### src/rtl/serial_collector_pkg.sv
// ============================================================================
// serial_collector_pkg : shared types and sizing helpers for serial_word_collector
// Optional build macro : SERIAL_COLLECTOR_PARITY_EN (adds a trailing parity bit)
// Revision             : 1.0 initial release
// ============================================================================
`default_nettype none

package serial_collector_pkg;

   typedef enum logic [0:0] {
      IDLE    = 1'b0,
      COLLECT = 1'b1
   } state_t;

   // Extra serial bits appended to every word beyond the data payload.
`ifdef SERIAL_COLLECTOR_PARITY_EN
   localparam int unsigned FRAME_EXTRA = 1;
`else
   localparam int unsigned FRAME_EXTRA = 0;
`endif

   function automatic int unsigned frame_bits(input int unsigned width);
      return width + FRAME_EXTRA;
   endfunction

   function automatic int unsigned cnt_width(input int unsigned width);
      return $clog2(frame_bits(width)) + 1;
   endfunction

endpackage

`default_nettype wire

### src/rtl/serial_word_collector_word_hold_buf.sv
// ============================================================================
// word_hold_buf : one-entry valid/ready holding buffer with sticky drop flag
// Revision      : 1.0 initial release
// ============================================================================
`default_nettype none

module word_hold_buf #(
   parameter int DW = 4
) (
   input  logic          clk,
   input  logic          rst_n,
   input  logic          load,
   input  logic [DW-1:0] load_data,
   input  logic          ready,
   output logic [DW-1:0] data,
   output logic          valid,
   output logic          overflow
);

   // A load succeeds when the slot is empty or is being drained on the same edge.
   always_ff @(posedge clk or posedge rst_n) begin
      if (rst_n) begin
         data     <= '0;
         valid    <= 1'b0;
         overflow <= 1'b0;
      end else begin
         if (load) begin
            if (!valid || ready) begin
               data  <= load_data;
               valid <= 1'b1;
            end else begin
               overflow <= 1'b1;
            end
         end else if (valid && ready) begin
            valid <= 1'b0;
         end
      end
   end

endmodule

`default_nettype wire

### src/rtl/serial_word_collector.sv
// ============================================================================
// serial_word_collector : assembles a serial bit stream into WIDTH-bit words
// Optional build macro  : SERIAL_COLLECTOR_PARITY_EN (even parity bit per word)
// Revision              : 1.0 initial release
// ============================================================================
`default_nettype none

module serial_word_collector
   import serial_collector_pkg::*;
#(
   parameter int WIDTH     = 4,
   parameter bit MSB_FIRST = 1'b1
) (
   input  logic                            clk,
   input  logic                            rst_n,
   input  logic                            bit_in,
   input  logic                            bit_valid,
   output logic [WIDTH-1:0]                word_out,
   output logic                            word_valid,
   input  logic                            word_ready,
   output logic [cnt_width(WIDTH)-1:0]     bit_cnt,
`ifdef SERIAL_COLLECTOR_PARITY_EN
   output logic                            parity_err,
`endif
   output logic                            overflow
);

   localparam int unsigned FRAME = frame_bits(WIDTH);
   localparam int          CW    = cnt_width(WIDTH);

   state_t             state;
   state_t             state_nxt;
   logic [WIDTH-1:0]   acc;
   logic [WIDTH-1:0]   acc_shift;
   logic               last_bit;
   logic               load;

   assign last_bit = (bit_cnt == CW'(FRAME - 1));

   generate
      if (MSB_FIRST) begin : g_msb_first
         assign acc_shift = {acc[WIDTH-2:0], bit_in};
      end else begin : g_lsb_first
         assign acc_shift = {bit_in, acc[WIDTH-1:1]};
      end
   endgenerate

   always_ff @(posedge clk or posedge rst_n) begin
      if (rst_n) begin
         state <= IDLE;
      end else begin
         state <= state_nxt;
      end
   end

   always_comb begin
      state_nxt = state;
      case (state)
         IDLE:    if (bit_valid)             state_nxt = COLLECT;
         COLLECT: if (bit_valid && last_bit) state_nxt = IDLE;
         default:                            state_nxt = IDLE;
      endcase
   end

   always_comb begin
      load = 1'b0;
      case (state)
         COLLECT: load = bit_valid && last_bit;
         default: load = 1'b0;
      endcase
   end

   always_ff @(posedge clk or posedge rst_n) begin
      if (rst_n) begin
         acc     <= '0;
         bit_cnt <= '0;
      end else if (bit_valid) begin
         if (last_bit) begin
            acc     <= '0;
            bit_cnt <= '0;
         end else begin
            acc     <= acc_shift;
            bit_cnt <= bit_cnt + CW'(1);
         end
      end
   end

`ifdef SERIAL_COLLECTOR_PARITY_EN
   // The final frame bit is the parity bit, so the payload is already complete in acc.
   logic [WIDTH:0] buf_data;

   word_hold_buf #(
      .DW (WIDTH + 1)
   ) u_hold (
      .clk       (clk),
      .rst_n     (rst_n),
      .load      (load),
      .load_data ({(^acc) ^ bit_in, acc}),
      .ready     (word_ready),
      .data      (buf_data),
      .valid     (word_valid),
      .overflow  (overflow)
   );

   assign word_out   = buf_data[WIDTH-1:0];
   assign parity_err = word_valid & buf_data[WIDTH];
`else
   word_hold_buf #(
      .DW (WIDTH)
   ) u_hold (
      .clk       (clk),
      .rst_n     (rst_n),
      .load      (load),
      .load_data (acc_shift),
      .ready     (word_ready),
      .data      (word_out),
      .valid     (word_valid),
      .overflow  (overflow)
   );
`endif

endmodule

`default_nettype wire
### config.mk
export PLATFORM = ihp-sg13g2
export DESIGN_NAME = serial_word_collector
export DESIGN_NICKNAME = d
export VERILOG_FILES = /design/src/rtl/serial_collector_pkg.sv /design/src/rtl/serial_word_collector_word_hold_buf.sv /design/src/rtl/serial_word_collector.sv
export SDC_FILE = /design/constraint.sdc
export NUM_CORES = 1
export LEC_CHECK = 0
export ABC_AREA = 1
export BUFFER_PORTS_ARGS = -buffer_cell sg13g2_buf_2
export CAP_MARGIN = 25
export CORE_AREA = 20 20 83 86
export CTS_CLUSTER_DIAMETER = 40
export DETAILED_ROUTE_END_ITERATION = 12
export DIE_AREA = 0 0 103 106
export PLACE_DENSITY_LB_ADDON = 0.15
export SYNTH_ARGS = -nofsm -noshare
export SYNTH_HDL_FRONTEND = slang
export SYNTH_SLANG_ARGS = --single-unit
### constraint.sdc
create_clock -name clk -period 0.8 [get_ports clk]
set_input_delay 0.16 -clock clk [delete_from_list [all_inputs] [get_ports clk]]
set_output_delay 0.16 -clock clk [all_outputs]
set_load 0.05 [all_outputs]
### ihp-sg13g2_excerpts/config.mk
# Some lines of ihp-sg13g2/config.mk
# The design's config.mk overrides what is set with ?=.
export DONT_USE_CELLS += \
sg13g2_lgcp_1 \
sg13g2_sighold \
sg13g2_slgcp_1 \
sg13g2_dfrbp_2
export IO_PLACER_V ?= Metal2
export IO_PLACER_H ?= Metal3
export CORE_MARGIN ?= 17.5
export PLACE_DENSITY ?= 0.65
export MIN_ROUTING_LAYER    ?= Metal2
export MAX_ROUTING_LAYER    ?= Metal5
### ihp-sg13g2_excerpts/tech.lef
# Some lines of ihp-sg13g2/lef/sg13g2_tech.lef
LAYER Metal2
  TYPE ROUTING ;
  DIRECTION VERTICAL ;
  PITCH 0.48 ;
  WIDTH 0.20 ;
END Metal2
LAYER Metal3
  TYPE ROUTING ;
  DIRECTION HORIZONTAL ;
  PITCH 0.42 ;
  WIDTH 0.20 ;
END Metal3
LAYER Metal4
  TYPE ROUTING ;
  DIRECTION VERTICAL ;
  PITCH 0.48 ;
  WIDTH 0.20 ;
END Metal4
LAYER Metal5
  TYPE ROUTING ;
  DIRECTION HORIZONTAL ;
  PITCH 0.42 ;
  WIDTH 0.20 ;
END Metal5
# Some lines of ihp-sg13g2/lef/sg13g2_stdcell.lef
SITE CoreSite
  CLASS CORE ;
  SIZE 0.48 BY 3.78 ;
END CoreSite
### ihp-sg13g2_excerpts/setRC.tcl
# Some lines of ihp-sg13g2/setRC.tcl
# Resistance in kohm and capacitance in pF, per um of wire. Final timing uses extracted values instead.
set_layer_rc -layer Metal2 -resistance 2.53519E-03 -capacitance 1.69121E-04
set_layer_rc -layer Metal3 -resistance 1.54329E-03 -capacitance 1.82832E-04
set_layer_rc -layer Metal4 -resistance 6.31424E-04 -capacitance 1.66454E-04
set_layer_rc -layer Metal5 -resistance 6.84051E-04 -capacitance 8.57431E-05
set_wire_rc -signal -resistance 2.07259E-03 -capacitance 1.73072E-04
set_wire_rc -clock -resistance 2.48603E-03 -capacitance 1.44812E-04
### ihp-sg13g2_excerpts/cells.lib
/* An excerpt, not the whole library; the values are those that the flow read. Cells: for some kinds
   of gate, the type with the most total area after synthesis of run 1. It also covers part of the
   worst setup path after synthesis of run 1. Some of that path's arcs have their delay table, with
   only the index points near the path's slews and loads. Everything else is left out. */
/* ihp-sg13g2/lib/sg13g2_stdcell_typ_1p20V_25C.lib */
library (sg13g2_stdcell_typ_1p20V_25C) {
  delay_model : table_lookup;
  capacitive_load_unit (1,pf);
  leakage_power_unit : "1pW";
  time_unit : "1ns";
  voltage_unit : "1V";
  input_threshold_pct_fall : 50;
  input_threshold_pct_rise : 50;
  nom_temperature : 25;
  nom_voltage : 1.2;
  output_threshold_pct_fall : 50;
  output_threshold_pct_rise : 50;
  slew_lower_threshold_pct_fall : 20;
  slew_lower_threshold_pct_rise : 20;
  slew_upper_threshold_pct_fall : 80;
  slew_upper_threshold_pct_rise : 80;
  operating_conditions (sg13g2_stdcell_typ_1p20V_25C) {
    process : 1;
    temperature : 25;
    voltage : 1.2;
  }
  lu_table_template (TIMING_DELAY_7x7ds1) {
    variable_1 : input_net_transition;
    variable_2 : total_output_net_capacitance;
  }
  cell (sg13g2_buf_16) {
    area : 45.36;
    cell_leakage_power : 1385.39;
    pin (X) {
      direction : "output";
      function : "A";
    }
    pin (A) {
      direction : "input";
      capacitance : 0.0170499;
    }
  }
  cell (sg13g2_dfrbpq_1) {
    area : 48.9888;
    cell_leakage_power : 510.516;
    pin (Q) {
      direction : "output";
      function : "IQ";
      timing () {
        related_pin : "CLK";
        timing_sense : non_unate;
        timing_type : rising_edge;
        cell_rise (TIMING_DELAY_7x7ds1) {
          index_1 ("0.0186, 0.0966, 0.174");
          index_2 ("0.039, 0.0648, 0.108");
          values ( \
            "0.264872, 0.336742, 0.456284", \
            "0.303134, 0.374646, 0.494267", \
            "0.328671, 0.400172, 0.519756" \
          );
        }
      }
    }
    pin (CLK) {
      direction : "input";
      capacitance : 0.00276968;
    }
    pin (D) {
      direction : "input";
      capacitance : 0.00141962;
    }
    pin (RESET_B) {
      direction : "input";
      capacitance : 0.00508666;
    }
    ff (IQ,IQN) {
      clear : "RESET_B'";
      clocked_on : "CLK";
      next_state : "D";
    }
  }
  cell (sg13g2_nand2_1) {
    area : 7.2576;
    cell_leakage_power : 81.2456;
    pin (Y) {
      direction : "output";
      function : "!(A*B)";
      timing () {
        related_pin : "A";
        timing_sense : negative_unate;
        timing_type : combinational;
        cell_rise (TIMING_DELAY_7x7ds1) {
          index_1 ("0.0966, 0.174");
          index_2 ("0.001, 0.0234");
          values ( \
            "0.0437056, 0.129513", \
            "0.0541793, 0.163308" \
          );
        }
        cell_fall (TIMING_DELAY_7x7ds1) {
          index_1 ("0.0186, 0.0966");
          index_2 ("0.001, 0.0234");
          values ( \
            "0.0301493, 0.124142", \
            "0.0529312, 0.165599" \
          );
        }
      }
    }
    pin (A) {
      direction : "input";
      capacitance : 0.00288593;
    }
    pin (B) {
      direction : "input";
      capacitance : 0.00297812;
    }
  }
  cell (sg13g2_nand2_2) {
    area : 10.8864;
    pin (Y) {
      direction : "output";
      function : "!(A*B)";
      timing () {
        related_pin : "B";
        timing_sense : negative_unate;
        timing_type : combinational;
        cell_fall (TIMING_DELAY_7x7ds1) {
          index_1 ("0.0966, 0.174, 0.3294");
          index_2 ("0.001, 0.0468");
          values ( \
            "0.0573555, 0.170153", \
            "0.0707263, 0.201703", \
            "0.0874377, 0.253501" \
          );
        }
      }
    }
    pin (A) {
      direction : "input";
      capacitance : 0.00559162;
    }
    pin (B) {
      direction : "input";
      capacitance : 0.00571313;
    }
  }
  cell (sg13g2_nand3_1) {
    area : 9.072;
    pin (Y) {
      direction : "output";
      function : "!(A*B*C)";
      timing () {
        related_pin : "A";
        timing_sense : negative_unate;
        timing_type : combinational;
        cell_fall (TIMING_DELAY_7x7ds1) {
          index_1 ("0.0186, 0.0966");
          index_2 ("0.001, 0.0234");
          values ( \
            "0.0439296, 0.180243", \
            "0.0694206, 0.217081" \
          );
        }
      }
    }
    pin (A) {
      direction : "input";
      capacitance : 0.00287977;
    }
    pin (B) {
      direction : "input";
      capacitance : 0.00300949;
    }
    pin (C) {
      direction : "input";
      capacitance : 0.00297917;
    }
  }
  cell (sg13g2_nor2b_2) {
    area : 12.7008;
    pin (Y) {
      direction : "output";
      function : "!(A+!B_N)";
      timing () {
        related_pin : "A";
        timing_sense : negative_unate;
        timing_type : combinational;
        cell_rise (TIMING_DELAY_7x7ds1) {
          index_1 ("0.0186, 0.0966");
          index_2 ("0.001, 0.0468");
          values ( \
            "0.0307219, 0.166918", \
            "0.0513053, 0.202243" \
          );
        }
      }
    }
    pin (A) {
      direction : "input";
      capacitance : 0.00567165;
    }
    pin (B_N) {
      direction : "input";
      capacitance : 0.00268047;
    }
  }
}
; Word-level counts from Yosys, hierarchy flattened
; Index checks and enable logic that the tools add are counted.
[totals]
regBits = 13
latchBits = 0
ramBits = 0
mem_bits_ro = 0
in_bits = 5
wordCells = 28
n_memories = 0
[classes]
add_sub_neg = 1
mul = 0
div_mod_pow = 0
order_cmp = 0
n_eq_ne = 2
shift = 0
n_mux = 9
n_bitwise = 2
n_reduce_logical = 8
[ops]
columns = op, n
row1 = two-way mux 1 bit, 6
row2 = two-way mux 3 bit, 2
row3 = AND reduction 2 bit, 3
row4 = "adder 3 x 1 -> 3 bit, second input constant", 1
row5 = "== test 3 x 2 -> 1 bit, second input constant", 1
row6 = logical AND 1 bit, 2
row7 = "!= test 2 x 1 -> 1 bit, second input constant", 1
row8 = inverter 1 bit, 2
row9 = case mux 1 bit (2 select lines), 1
row10 = nonzero test 2 bit, 1
row11 = zero test 1 bit, 1
row12 = logical OR 1 bit, 1

; Logic depth before layout (Yosys ltp)
; Gate-level depths: netlist of run 1.
[depth]
ltp_word = 5
mapped_depth = 6
ltp_nobuf = 6

; Cells and area by module
; A second synthesis of run 1 with hierarchy kept.
[unflattened]
hier_cells = 61
hier_area_um2 = 1017.9
[modules_own_cells]
columns = module, n_inst, cells_each, area_per_inst_um2, seq_area_each_um2
row1 = serial_word_collector, 1, 35, 564.3, 342.9
row2 = word_hold_buf, 1, 26, 453.6, 293.9

; Least setup slack after synthesis of run 1
; No wires, ideal clock.
[synth_timing]
kind = register to register
start = register bit_cnt[0]
end = register u_hold.data[0]
setup_time_ns = 0.121
t_arrival_ns = 0.775
required_ns = 0.679
slack_ns = -0.095
path_stages_with_launch = 6
n_path_buf = 0
synth_period_minus_slack_ns = 0.895
path_cell_list = dfrbpq_1 -> nand2_2 -> nor2b_2 -> nand3_1 -> nand2_1 -> nand2_1
[synth_between]
elab_chain_len = 4
[synth_lines]
columns = element, line_no
row1 = "start, declared", serial_word_collector.sv:21  ; output logic [cnt_width(WIDTH)-1:0] bit_cnt,
row2 = "start signal, assigned", serial_word_collector.sv:83  ; bit_cnt <= bit_cnt + CW'(1);
row3 = == test 3 x 2 -> 1 bit, serial_word_collector.sv:38  ; assign last_bit = (bit_cnt == CW'(FRAME - 1));
row4 = logical AND 1 bit, serial_word_collector.sv:68  ; COLLECT: load = bit_valid && last_bit;
row5 = two-way mux 1 bit, serial_word_collector.sv:67  ; case (state)
row6 = AND reduction 2 bit (no line), n/a
row7 = "end signal, assigned", serial_word_collector_word_hold_buf.sv:29  ; data <= load_data;
row8 = "end, declared", serial_word_collector_word_hold_buf.sv:15  ; output logic [DW-1:0] data,
; Every way passes these cells.
; A chain may end at the register's enable or synchronous reset.

; Worst setup path after layout of run 1
[layout_timing]
start = register bit_cnt[0]
end = output bit_cnt[0]
; No word-level cell between the ends.

; Use of the excerpt's cells after synthesis of run 1
[synth_cells_by_type]
columns = lib_cell, n, total_area_um2
row1 = dfrbpq_1, 13, 636.9
row2 = nand2_1, 11, 79.8
row3 = buf_16, 1, 45.4
row4 = nand3_1, 4, 36.3
row5 = nand2_2, 2, 21.8
row6 = nor2b_2, 1, 12.7
row7 = other types (9), 24, 201.4
row8 = total, 56, 1034.2

; Cell delays on the worst setup path before layout of run 1
; No wires, ideal clock.
[synth_path_start]
kind = register to register
launch_clk_at_ns = 0.0000
[synth_arcs]
columns = lib_cell, arc, edge_in_out, input_transition_ns, load_pF, cell_delay_ns
row1 = dfrbpq_1, CLK->Q, rise->rise, 0.0000, 0.0643, 0.3262
row2 = nand2_2, B->Y, rise->fall, 0.2669, 0.0055, 0.0957
row3 = nor2b_2, A->Y, fall->rise, 0.0666, 0.0174, 0.0956
row4 = nand3_1, A->Y, rise->fall, 0.0954, 0.0142, 0.1561
row5 = nand2_1, A->Y, fall->rise, 0.1458, 0.0029, 0.0590
row6 = nand2_1, A->Y, rise->fall, 0.0533, 0.0014, 0.0422
[synth_capture]
t_arrival_ns = 0.7748
required_ns = 0.6794
slack_ns = -0.0954

==> impl_results.md, run 1 <==
* Std-Cell Rows at 16
* Number of global-route vias before repair at around 460
* Ys Warns at 1
* Slew margin rel. at 0.932
* Area Overhead vs Synth at 20.7%
* Fmax at 1.34 GHz
* CP startpoint kind: register
* Initial antenna violation count at 0
* Fin Clk Skew at around 0.0053 ns
* Reg clk slew, reported paths at ~0.080 ns
* Worst Reg2Reg Path Length in Cells at 6
* TritonCTS buffer count at 3
* Die H at 106 µm
* Critical path type: register to primary output
* Longest Clk Path Bufs at 2
* Well Taps at 0
* FF+latch count, synth at 13
* Ratio of cells with drive above 1 in the final layout at 0.361
* Drt drc at 0
* Yosys cell types at 15
* Port buffer count at 13
* Max-fanout violation count at 0
* Largest net degree at the start of global routing at 8
* WL final at 1740 µm
* Clk sinks at 13
* Starting Density at 0.274
* Lkg Pwr at 161 nW
* Setup tns final at 0 ns
* Endpoints failing hold at 0
* DIE AREA at 0.0109 mm²
* RR Endpoint: u_hold.data[0]
* Net count after synthesis at 61
* Crit-path max FO at 3
* Total gr overflow at 0
* Core Region at 0.00377 mm²
* Yosys top cell area share at 0.616
* Internal reg-to-reg setup slack at 0.07 ns
* Overall routing resource usage at 0.0249
* Crit end category: primary output
* Register area share after synthesis at 0.616
* Root Driver: buf_2
* Final nets at 89
* Reg2reg start: bit_cnt[2]
* Max-slew violations at 0
* 1st-pass router iterations at 2
* RSZ-0062 raised after global routing: false
* Peak supply drop at 5.98 mV
* Via count at 439
* Final Cycle Share at 0.930
* Synth Cell Area at 0.00103 mm²
* Final Setup Violations at 0
* Diode count at 0
* Detail Placement HPWL at 1400 µm
* CP arrival at between 0.5 and 0.6 ns
* P per Cell Area at 1870 mW/mm²
* Status: completed
* Crit path to: bit_cnt[0]
* Avg Vias per Cell at 5.29
* Dominant cells by area after synthesis: dfrbpq_1, nand2_1, buf_16
* Hold_buf cts at 0
* HP Class: input pin to register
* Pre-CTS WS at 0.0376 ns
* Tmin final at ~0.74 ns
* Crit path required time at 0.64 ns
* Commonest cells after routing, fill and taps aside: buf_2, nand2_1, dfrbpq_1
* Commonest non-fill, non-tap cell in the layout: buf_2
* First-pass GRT wire length at 2850 µm
* Syn Inst Count at 56
* Max-capacitance violation count at 0
* Post-route ant nets at 0
* Synth Area per Inst at 18.5 µm²
* Die X at 103 µm
* IO Pins at 14
* Wire per inst at 21.0 µm
* Worst skew pair latency at 0.17 ns
* CTS H-tree depth at 1
* Routability Congestion at 0.476
* Final worst slack at 0.0557 ns
* Critical path startpoint: bit_cnt[0]
* Synth area leader: dfrbpq_1
* Worst slew pin tran at 0.171 ns
* CTS tree: built
* DRT iter0 DRCs at 24
final cells by class:
cell class                      count  area, µm²
Clock inverter                      1       5.44
Fill cell                         260       2530
Timing Repair Buffer               24        218
Clock buffer                        3       27.2
Multi-Input combinational cell     33        303
Sequential cell                    13        642
Inverter                            9       52.6
cells in the mapped netlist:
library cell  instances
o21ai_1               3
xnor2_1               1
nand4_1               4
nor2b_2               1
inv_1                 7
buf_16                1
nand2b_1              2
dfrbpq_1             13
nor2_1                3
nand2_2               2
inv_2                 2
nand3_1               4
nand2_1              11
xor2_1                1
a21oi_1               1
state kept, by name (all words and copies together) (netlist names):
register and cells:
u_hold.data 4, acc 3, bit_cnt 3, state 1, u_hold.overflow 1, u_hold.valid 1
worst min path at each step:
| stage | startpoint | end | slack [ns] | depth (start not counted) |
|---|---|---|---|---|
| 6_report | bit_in | acc[0] | 0.17 | 3 |
| 5_1_grt | bit_in | acc[0] | 0.16 | 3 |
| 4_1_cts | bit_in | acc[0] | 0.16 | 3 |
| 3_5_place_dp | bit_cnt[2] | bit_cnt[2] | 0.27 | 2 |
| 3_3_place_gp | bit_cnt[2] | bit_cnt[2] | 0.27 | 2 |
| 2_1_floorplan | bit_in | acc[0] | 0.26 | 2 |
worst max-delay path, stage by stage (launching register included):
cell and delay, ns:
dfrbpq_2 0.21, buf_2 0.08, buf_4 0.12
through the flow:
stage | cells | power, W | instance area (µm²) | hold slack (ns) | util
3_3_place_gp | 75 | 0.00209 | 1170 | 0.267 | 0.310
3_5_place_dp | 75 | 0.00209 | 1170 | 0.267 | 0.310
5_1_grt | 83 | 0.00246 | 1250 | 0.158 | 0.331
2_1_floorplan | 56 | 0.00185 | 1040 | 0.265 | -
6_report | 83 | 0.00233 | 1250 | 0.167 | 0.331
4_1_cts | 79 | 0.00229 | 1200 | 0.163 | 0.319
layer usage:
layer,routed length (µm),global-route usage,vias up
Metal3,883,0.0444,0
Metal4,0,0,0
Metal1,-,-,241
Metal5,0,0,-
Metal2,858,0.0570,198
cell families after synthesis:
logic type             share of synthesized area
buffers and inverters                     0.0947
flip-flops                                 0.616
AO/OA/AOI/OAI                             0.0351
AND/OR/NAND/NOR                            0.226
XOR/XNOR                                  0.0281
power by group:
part | internal (W) | total [W] | switching, W
sequential | 0.00122 | 0.00131 | 0.0000964
combinational | 0.000285 | 0.000806 | 0.000521
clock | 0.0000792 | 0.000209 | 0.000129
timing repair:
action                     4_1_cts  5_1_grt
resized for setup                0        2
setup buffers                    0        4
setup endpoints to repair        0        4
Power figures use the tool's default switching activity.
==> run 2, diff against run 1 <==
--- a/config.mk
+++ b/config.mk
@@ -8,6 +8,8 @@
 export ABC_AREA = 1
 export BUFFER_PORTS_ARGS = -buffer_cell sg13g2_buf_2
 export CAP_MARGIN = 25
+export CELL_PAD_IN_SITES_DETAIL_PLACEMENT = 1
+export CELL_PAD_IN_SITES_GLOBAL_PLACEMENT = 2
 export CORE_AREA = 20 20 83 86
 export CTS_CLUSTER_DIAMETER = 40
 export DETAILED_ROUTE_END_ITERATION = 12
@@ -15,4 +17,5 @@
 export PLACE_DENSITY_LB_ADDON = 0.15
 export SYNTH_ARGS = -nofsm -noshare
 export SYNTH_HDL_FRONTEND = slang
+export SYNTH_HIERARCHICAL = 1
 export SYNTH_SLANG_ARGS = --single-unit
==> run 2 against run 1 <==
Setup slack got worse by 0.0067 ns. Worst hold slack worse by 0.0057 ns. Design area increased by 1.5%. Via count fell by 4.6%. Global-route usage about the same. Largest power group unchanged. Utilization rose by 0.48 points. Register-to-register slack worse by 0.02 ns. Highest routed layer unchanged. Sequential power decreased by 5%. Fmax down 0.90%. Clock-buffer cell count unchanged. Critical path depth is 4 higher. Non-clock buffer count fell by 5. Critical endpoint is now u_hold/data[2].
==> impl_results.md, run 2 <==
* Fmax at 1.33 GHz (-0.90%)
* Ys Warns at 4 (+3)
* Internal reg-to-reg setup slack at 0.05 ns (-0.02 ns)
* Worst Reg2Reg Path Length in Cells at 6 (unchanged)
* Yosys cell types at 14 (-1)
* Max-slew violations at 0 (unchanged)
* Longest Clk Path Bufs at 2 (unchanged)
* Area Overhead vs Synth at 24.4%
* Net count after synthesis at 66 (+8.2%)
* Routability Congestion at 0.486 (+2.1%)
* Top-count cell post-synth: nand2_1
* Crit end category: register
* Wire per inst at 21.0 µm (-0.11%)
* Slew margin rel. at 0.916 (-0.0157)
* Tmin final at 0.751 ns (+0.00675 ns)
* Detail Placement HPWL at 1420 µm (+1.4%)
* Dominant cells by area after synthesis: dfrbpq_1, nand2_1, nand3_1
* Post-route ant nets at 0 (unchanged)
* Final nets at 90 (+1.1%)
* First-pass GRT wire length at 2860 µm (+0.25%)
* Total gr overflow at 0 (unchanged)
* HP Class: input pin to register
* Reg clk slew, reported paths at 0.08 ns (about the same)
* Diode count at 0 (unchanged)
* Fin Clk Skew at 0.00680 ns (+0.00153 ns)
* Top_reg_cell synth: dfrbpq_1
* Std-Cell Rows at 16 (unchanged)
* Final Setup Violations at 0 (unchanged)
* Most flops, register: u_hold/data
* DIE AREA at 0.0109 mm² (unchanged)
* CTS tree: built
* 1st-pass router iterations at 3 (+1)
* CP startpoint kind: register
* Endpoints failing hold at 0 (unchanged)
* P per Cell Area at 1780 mW/mm² (-4.5%)
* CP arrival at 0.82 ns (+0.24 ns)
* Critical path startpoint: bit_cnt[0]
* Commonest cells after routing, fill and taps aside: nand2_1, buf_2, dfrbpq_1
* Via count at 419 (-4.6%)
* Register area share after synthesis at 0.626 (+0.00988)
* Crit-path max FO at 7 (+4)
* Max-capacitance violation count at 0 (unchanged)
* Lkg Pwr at 155 nW (-3.4%)
* DRT iter0 DRCs at 24 (unchanged)
* RR Endpoint: u_hold/data[2]
* Yosys top cell area share at 0.626 (+0.00988)
* Design Area, Final at 0.00127 mm² (+1.5%)
* Ratio of cells with drive above 1 in the final layout at 0.321 (-0.0400)
* Final Cycle Share at 0.939 (+0.00843)
* IO Pins at 14 (unchanged)
* Critical path type: register to register
* Initial antenna violation count at 0 (unchanged)
* Placed instance area at 0.00117 mm² (-0.16%)
* Well Taps at 0 (unchanged)
* Crit path required time at 0.87 ns (+0.23 ns)
* Port buffer count at 13 (unchanged)
* Die X at 103 µm (unchanged)
* TritonCTS buffer count at 3 (unchanged)
* Most instantiated cells after synthesis: nand2_1, dfrbpq_1, inv_1
* WL final at 1760 µm (+1.1%)
* Clk sinks at 13 (unchanged)
* Overall routing resource usage at 0.0254 (+0.000482)
* Synth Cell Area at 0.00102 mm² (-1.6%)
* Number of global-route vias before repair at 462 (+1.5%)
* Worst skew pair latency at 0.18 ns (about the same)
* Setup tns final at 0 ns (unchanged)
* Synth Area per Inst at 16.7 µm² (-9.6%)
* Crit path to: u_hold/data[2]
* Drt drc at 0 (unchanged)
* Max reg flops at 4 (unchanged)
* Peak supply drop at 8.64 mV (+44%)
* Largest net degree at the start of global routing at 8 (unchanged)
* Die H at 106 µm (unchanged)
* Synth area leader: dfrbpq_1
* Hold_buf cts at 0 (unchanged)
* Commonest non-fill, non-tap cell in the layout: nand2_1
* Max-fanout violation count at 0 (unchanged)
* Worst slew pin tran at 0.210 ns (+0.0392 ns)
* RSZ-0062 raised after global routing: true
* Largest registers: u_hold/data (4), acc (3), bit_cnt (3)
* Starting Density at 0.270 (-0.00433)
* Reg2reg start: bit_cnt[0]
* Status: completed
* Syn Inst Count at 61 (+8.9%)
* CTS H-tree depth at 1 (unchanged)
* Root Driver: buf_2
* FF+latch count, synth at 13 (unchanged)
* Core Region at 0.00377 mm² (unchanged)
* Avg Vias per Cell at 4.99 (-5.7%)
## run 2: cell types whose count changed in the layout (fill, tap and decap cells not counted), moves of 2 or more
cell,previous run,this run
nand2_1,10,23
buf_2,19,16
nand3_1,4,6
buf_8,0,3
nor2_1,3,0
o21ai_1,3,1
buf_1,6,3
buf_4,2,0
nand4_1,4,0
## run 2: worst min path at each step
stage / end / slack (ns) / startpoint / cells past startpoint
6_report: u_hold/data[0] / 0.16 / bit_in / 3
5_1_grt: u_hold/data[0] / 0.16 / bit_in / 3
4_1_cts: u_hold/data[0] / 0.16 / bit_in / 3
3_5_place_dp: u_hold/overflow / 0.28 / u_hold/overflow / 2
3_3_place_gp: u_hold/overflow / 0.27 / u_hold/overflow / 2
2_1_floorplan: bit_cnt[0] / 0.24 / bit_valid / 1
## run 2: worst max-delay path: stages (launching register included)
cell	delay, ns
dfrbpq_2	0.20
nand3_1	0.11
nor2_2	0.09
buf_8	0.09
nand2_2	0.07
nand2_1	0.05
nand2_1	0.04
## run 2: where the power goes
| group | total, W | switching [W] | internal [W] |
|---|---|---|---|
| Combinational | 0.000791 | 0.000476 | 0.000315 |
| Sequential | 0.00125 | 0.0000711 | 0.00118 |
| Clock | 0.000213 | 0.000134 | 0.0000793 |
| Total | 0.00226 | 0.000681 | 0.00157 |
## run 2: cell families (layout without fill, tap and decap cells)
| family | after synthesis | in the layout | synth area share |
|---|---|---|---|
| simple gates | 35 | 35 | 0.276 |
| flops | 13 | 13 | 0.626 |
| buf+inv | 10 | 33 | 0.0606 |
| xor+xnor | 2 | 2 | 0.0285 |
| compound gates | 1 | 1 | 0.00891 |
## run 2: per-stage QoR
step	power, W	setup WS [ns]	cells	utilization	hold slack, ns
final	0.00226	0.0489	84	0.336	0.162
after global routing	0.00238	-0.0184	84	0.336	0.159
after CTS	0.00222	0.000957	82	0.324	0.162
after detailed placement	0.00196	-0.0128	78	0.310	0.277
after global placement	0.00195	0.00186	78	0.310	0.274
after floorplan	0.00173	-0.0190	61	-	0.239
## run 2: what timing repair did
action	CTS	global route
pin swaps	0	3
endpoints found under the setup margin	2	7
setup buffers	0	2
cloned	0	0
resized for setup	3	4
## run 2: final cells by class
| type | instances | area (µm²) |
|---|---|---|
| fill | 277 | 2510 |
| sequential | 13 | 640 |
| multi-input combinational | 38 | 319 |
| timing repair buffer | 19 | 210 |
| inverter | 10 | 63.5 |
| clock buffer | 3 | 27.2 |
| clock inverter | 1 | 5.44 |
## run 2: per-layer routing
layer	wire length, µm	vias up	part of all wire	track usage
Metal5	0	-	0	0
Metal4	0	0	0	0
Metal3	870	0	0.49	0.0425
Metal2	890	178	0.51	0.0621
Metal1	-	241	-	-
==> run 3, diff against run 2 <==
==> constraint.sdc (replaced) <==
create_clock -name clk -period 0.8 [get_ports clk]
set_input_delay 0.08 -clock clk [delete_from_list [all_inputs] [get_ports clk]]
set_output_delay 0.08 -clock clk [all_outputs]
set_load 0.05 [all_outputs]
==> run 3 against run 2 <==
Combinational power is 8.2% lower. Worst hold slack worse by 0.074 ns. Die area unchanged. Sequential power hardly changed. Setup slack worse by 0.020 ns. Sequential share of layout area is 0.88 points higher. Critical path depth fell by 1. Clock-buffer cell count unchanged. Critical path type unchanged. Critical endpoint is now u_hold/data[1]. Largest cell class unchanged.
==> impl_results.md, run 3 (same netlist as run 2, synthesis figures left out) <==
* Status: completed
* Sequential Area at 640 µm² (unchanged)
* Initial antenna violation count at 0 (unchanged)
* CP dominant cell by count: nand3_1
* Reg2reg start: bit_cnt[0]
* Crit path to: u_hold/data[1]
* Fillers at 284 (+2.5%)
* Int Pwr at 0.00151 W (-3.8%)
* Hold slack at 0.0879 ns (-0.0737 ns)
* Largest registers: u_hold/data (4), acc (3), bit_cnt (3)
* Switching share of power at 0.309 (+0.00689)
* Pre-CTS WS at 0.0413 ns (+0.0540 ns)
* Slew margin rel. at 0.923 (+0.00649)
* HP Class: input pin to register
* First-pass GRT wire length at 2860 µm (unchanged)
* Worst skew pair latency at 0.17 ns (about the same)
* Gate power share at 0.331 (-0.020)
* Port buffer count at 13 (unchanged)
* Commonest cells after routing, fill and taps aside: nand2_1, buf_2, dfrbpq_1
* Wire per inst at 20.1 µm (-4.0%)
* Sequential power share at 0.574 (+0.019)
* WL final at 1710 µm (-2.8%)
* Well Taps at 0 (unchanged)
* Crit end category: register
* Longest Clk Path Bufs at 2 (unchanged)
* Drt drc at 0 (unchanged)
* Final nets at 91 (+1.1%)
* CP startpoint kind: register
* WP buf/inv at 1 (unchanged)
* Multi-input combinational cell area at 330 µm² (+3.4%)
* Core Region at 0.00377 mm² (unchanged)
* Worst Reg2Reg Path Length in Cells at 5 (-1)
* Lkg Pwr at 155 nW (-0.51%)
* Die X at 103 µm (unchanged)
* Net Sw Power at 0.000677 W (-0.65%)
* Endpoints failing hold at 0 (unchanged)
* Clk sinks at 13 (unchanged)
* IO Pins at 14 (unchanged)
* Area Overhead vs Synth at 22.3%
* Detail Placement HPWL at 1350 µm (-4.9%)
* Delay-heaviest family, CP: simple AND/OR/NAND/NOR gates
* Critical path startpoint: bit_cnt[0]
* Tmin final at 0.771 ns (+0.0201 ns)
* P per Cell Area at 1760 mW/mm² (-1.2%)
* Total gr overflow at 0 (unchanged)
* Clock group share of total power at 0.095 (about the same)
* Most flops, register: u_hold/data
* Routability Congestion at 0.486 (-0.12%)
* TritonCTS buffer count at 3 (unchanged)
* Overall routing resource usage at 0.0245 (-0.000963)
* Fin Clk Skew at 0.00325 ns (-0.00355 ns)
* CTS H-tree depth at 1 (unchanged)
* Via count at 409 (-2.4%)
* CP max stage cell: dfrbpq_2
* Ratio of cells with drive above 1 in the final layout at 0.341 (+0.0197)
* Number of global-route vias before repair at 459 (-0.65%)
* Max-slew violations at 0 (unchanged)
* Avg Vias per Cell at 4.81 (-3.5%)
* CP arrival at 0.83 ns (about the same)
* Fmax at 1.30 GHz (-2.6%)
* Max reg flops at 4 (unchanged)
* Reg clk slew, reported paths at 0.07 ns (about the same)
* Diode count at 0 (unchanged)
* DRT iter0 DRCs at 26 (+8.3%)
* CTS tree: built
* Critical path type: register to register
* Final Setup Violations at 0 (unchanged)
* DIE AREA at 0.0109 mm² (unchanged)
* RR Endpoint: u_hold/data[1]
* Starting Density at 0.270 (unchanged)
* Root Driver: buf_2
* Post-route ant nets at 0 (unchanged)
* Peak supply drop at 6.16 mV (-29%)
* Internal reg-to-reg setup slack at 0.03 ns (-0.02 ns)
* Final Cycle Share at 0.964 (+0.0252)
* Max-capacitance violation count at 0 (unchanged)
* 1st-pass router iterations at 4 (+1)
* Largest net degree at the start of global routing at 8 (unchanged)
* Commonest non-fill, non-tap cell in the layout: nand2_1
* Crit path required time at 0.86 ns (about the same)
* Crit-path max FO at 4 (-3)
* RSZ-0062 raised after global routing: true
* Final worst slack at 0.0288 ns (-0.0201 ns)
* Std-Cell Rows at 16 (unchanged)
* WP depth at 5 (-1)
* CP Cell Sequence: nand3_1 -> nor2_2 -> buf_2 -> nand3_1 -> nand2_1
* CP peak stage delay at 0.20 ns (about the same)
* Max-fanout violation count at 0 (unchanged)
* Worst slew pin tran at 0.194 ns (-0.0163 ns)
* Die H at 106 µm (unchanged)
==> run 3: changes by cell type in the layout (fill, tap and decap cells not counted), sizes merged <==
| cell | before | now |
|---|---|---|
| buf | 22 | 23 |
==> run 3: layout make-up <==
class / instances / area share
flip-flops and latches: 13 / 0.515
multi-input cells: 38 / 0.265
repair buffers: 20 / 0.143
inverters: 10 / 0.0510
clock buffers: 3 / 0.0219
clock inverters: 1 / 0.00437
==> run 3: worst register-to-register path, stage by stage, from the launching register on <==
cell      delay, ns
dfrbpq_2       0.20
nand3_1        0.12
nor2_2         0.11
buf_2          0.11
nand3_1        0.08
nand2_1        0.04
==> run 3: metrics by stage <==
step           area [µm²]   util  setup TNS (ns)  total power, W  cells
2_1_floorplan        1020      -         -0.0808         0.00173     61
3_3_place_gp         1160  0.308               0         0.00195     77
3_5_place_dp         1160  0.308               0         0.00195     77
4_1_cts              1190  0.316               0         0.00215     81
5_1_grt              1240  0.330         -0.0800         0.00231     85
6_report             1240  0.330               0         0.00219     85
==> run 3: how the worst min path moves through the flow <==
stage               depth (start not counted)            start              end  slack (ns)
floorplan                                   1        bit_valid       bit_cnt[0]        0.16
global placement                            2  u_hold/overflow  u_hold/overflow        0.27
detailed placement                          2  u_hold/overflow  u_hold/overflow        0.27
CTS                                         3           bit_in   u_hold/data[0]        0.08
global route                                3           bit_in   u_hold/data[0]        0.09
finish                                      3           bit_in   u_hold/data[0]        0.09
==> run 3: power by group through the flow <==
| stage | registers [W] | clock network [W] | logic, W |
|---|---|---|---|
| 6_report | 0.00126 | 0.000208 | 0.000726 |
| 5_1_grt | 0.00128 | 0.000244 | 0.000792 |
| 4_1_cts | 0.00126 | 0.000219 | 0.000677 |
| 3_5_place_dp | 0.00128 | 0 | 0.000674 |
| 3_3_place_gp | 0.00127 | 0 | 0.000674 |
| 2_1_floorplan | 0.00154 | 0 | 0.000194 |
==> run 3: what timing repair did <==
item                       in CTS  in global routing
hold buffers                    0                  0
resized for setup               0                  7
setup endpoints to repair       0                  5
setup buffers                   0                  4
==> run 3: metal layers <==
layer | GRT usage | wire (µm) | vias to the layer above
Metal5 | 0 | 0 | -
Metal1 | - | - | 242
Metal2 | 0.0579 | 884 | 167
Metal3 | 0.0421 | 826 | 0
Metal4 | 0 | 0 | 0
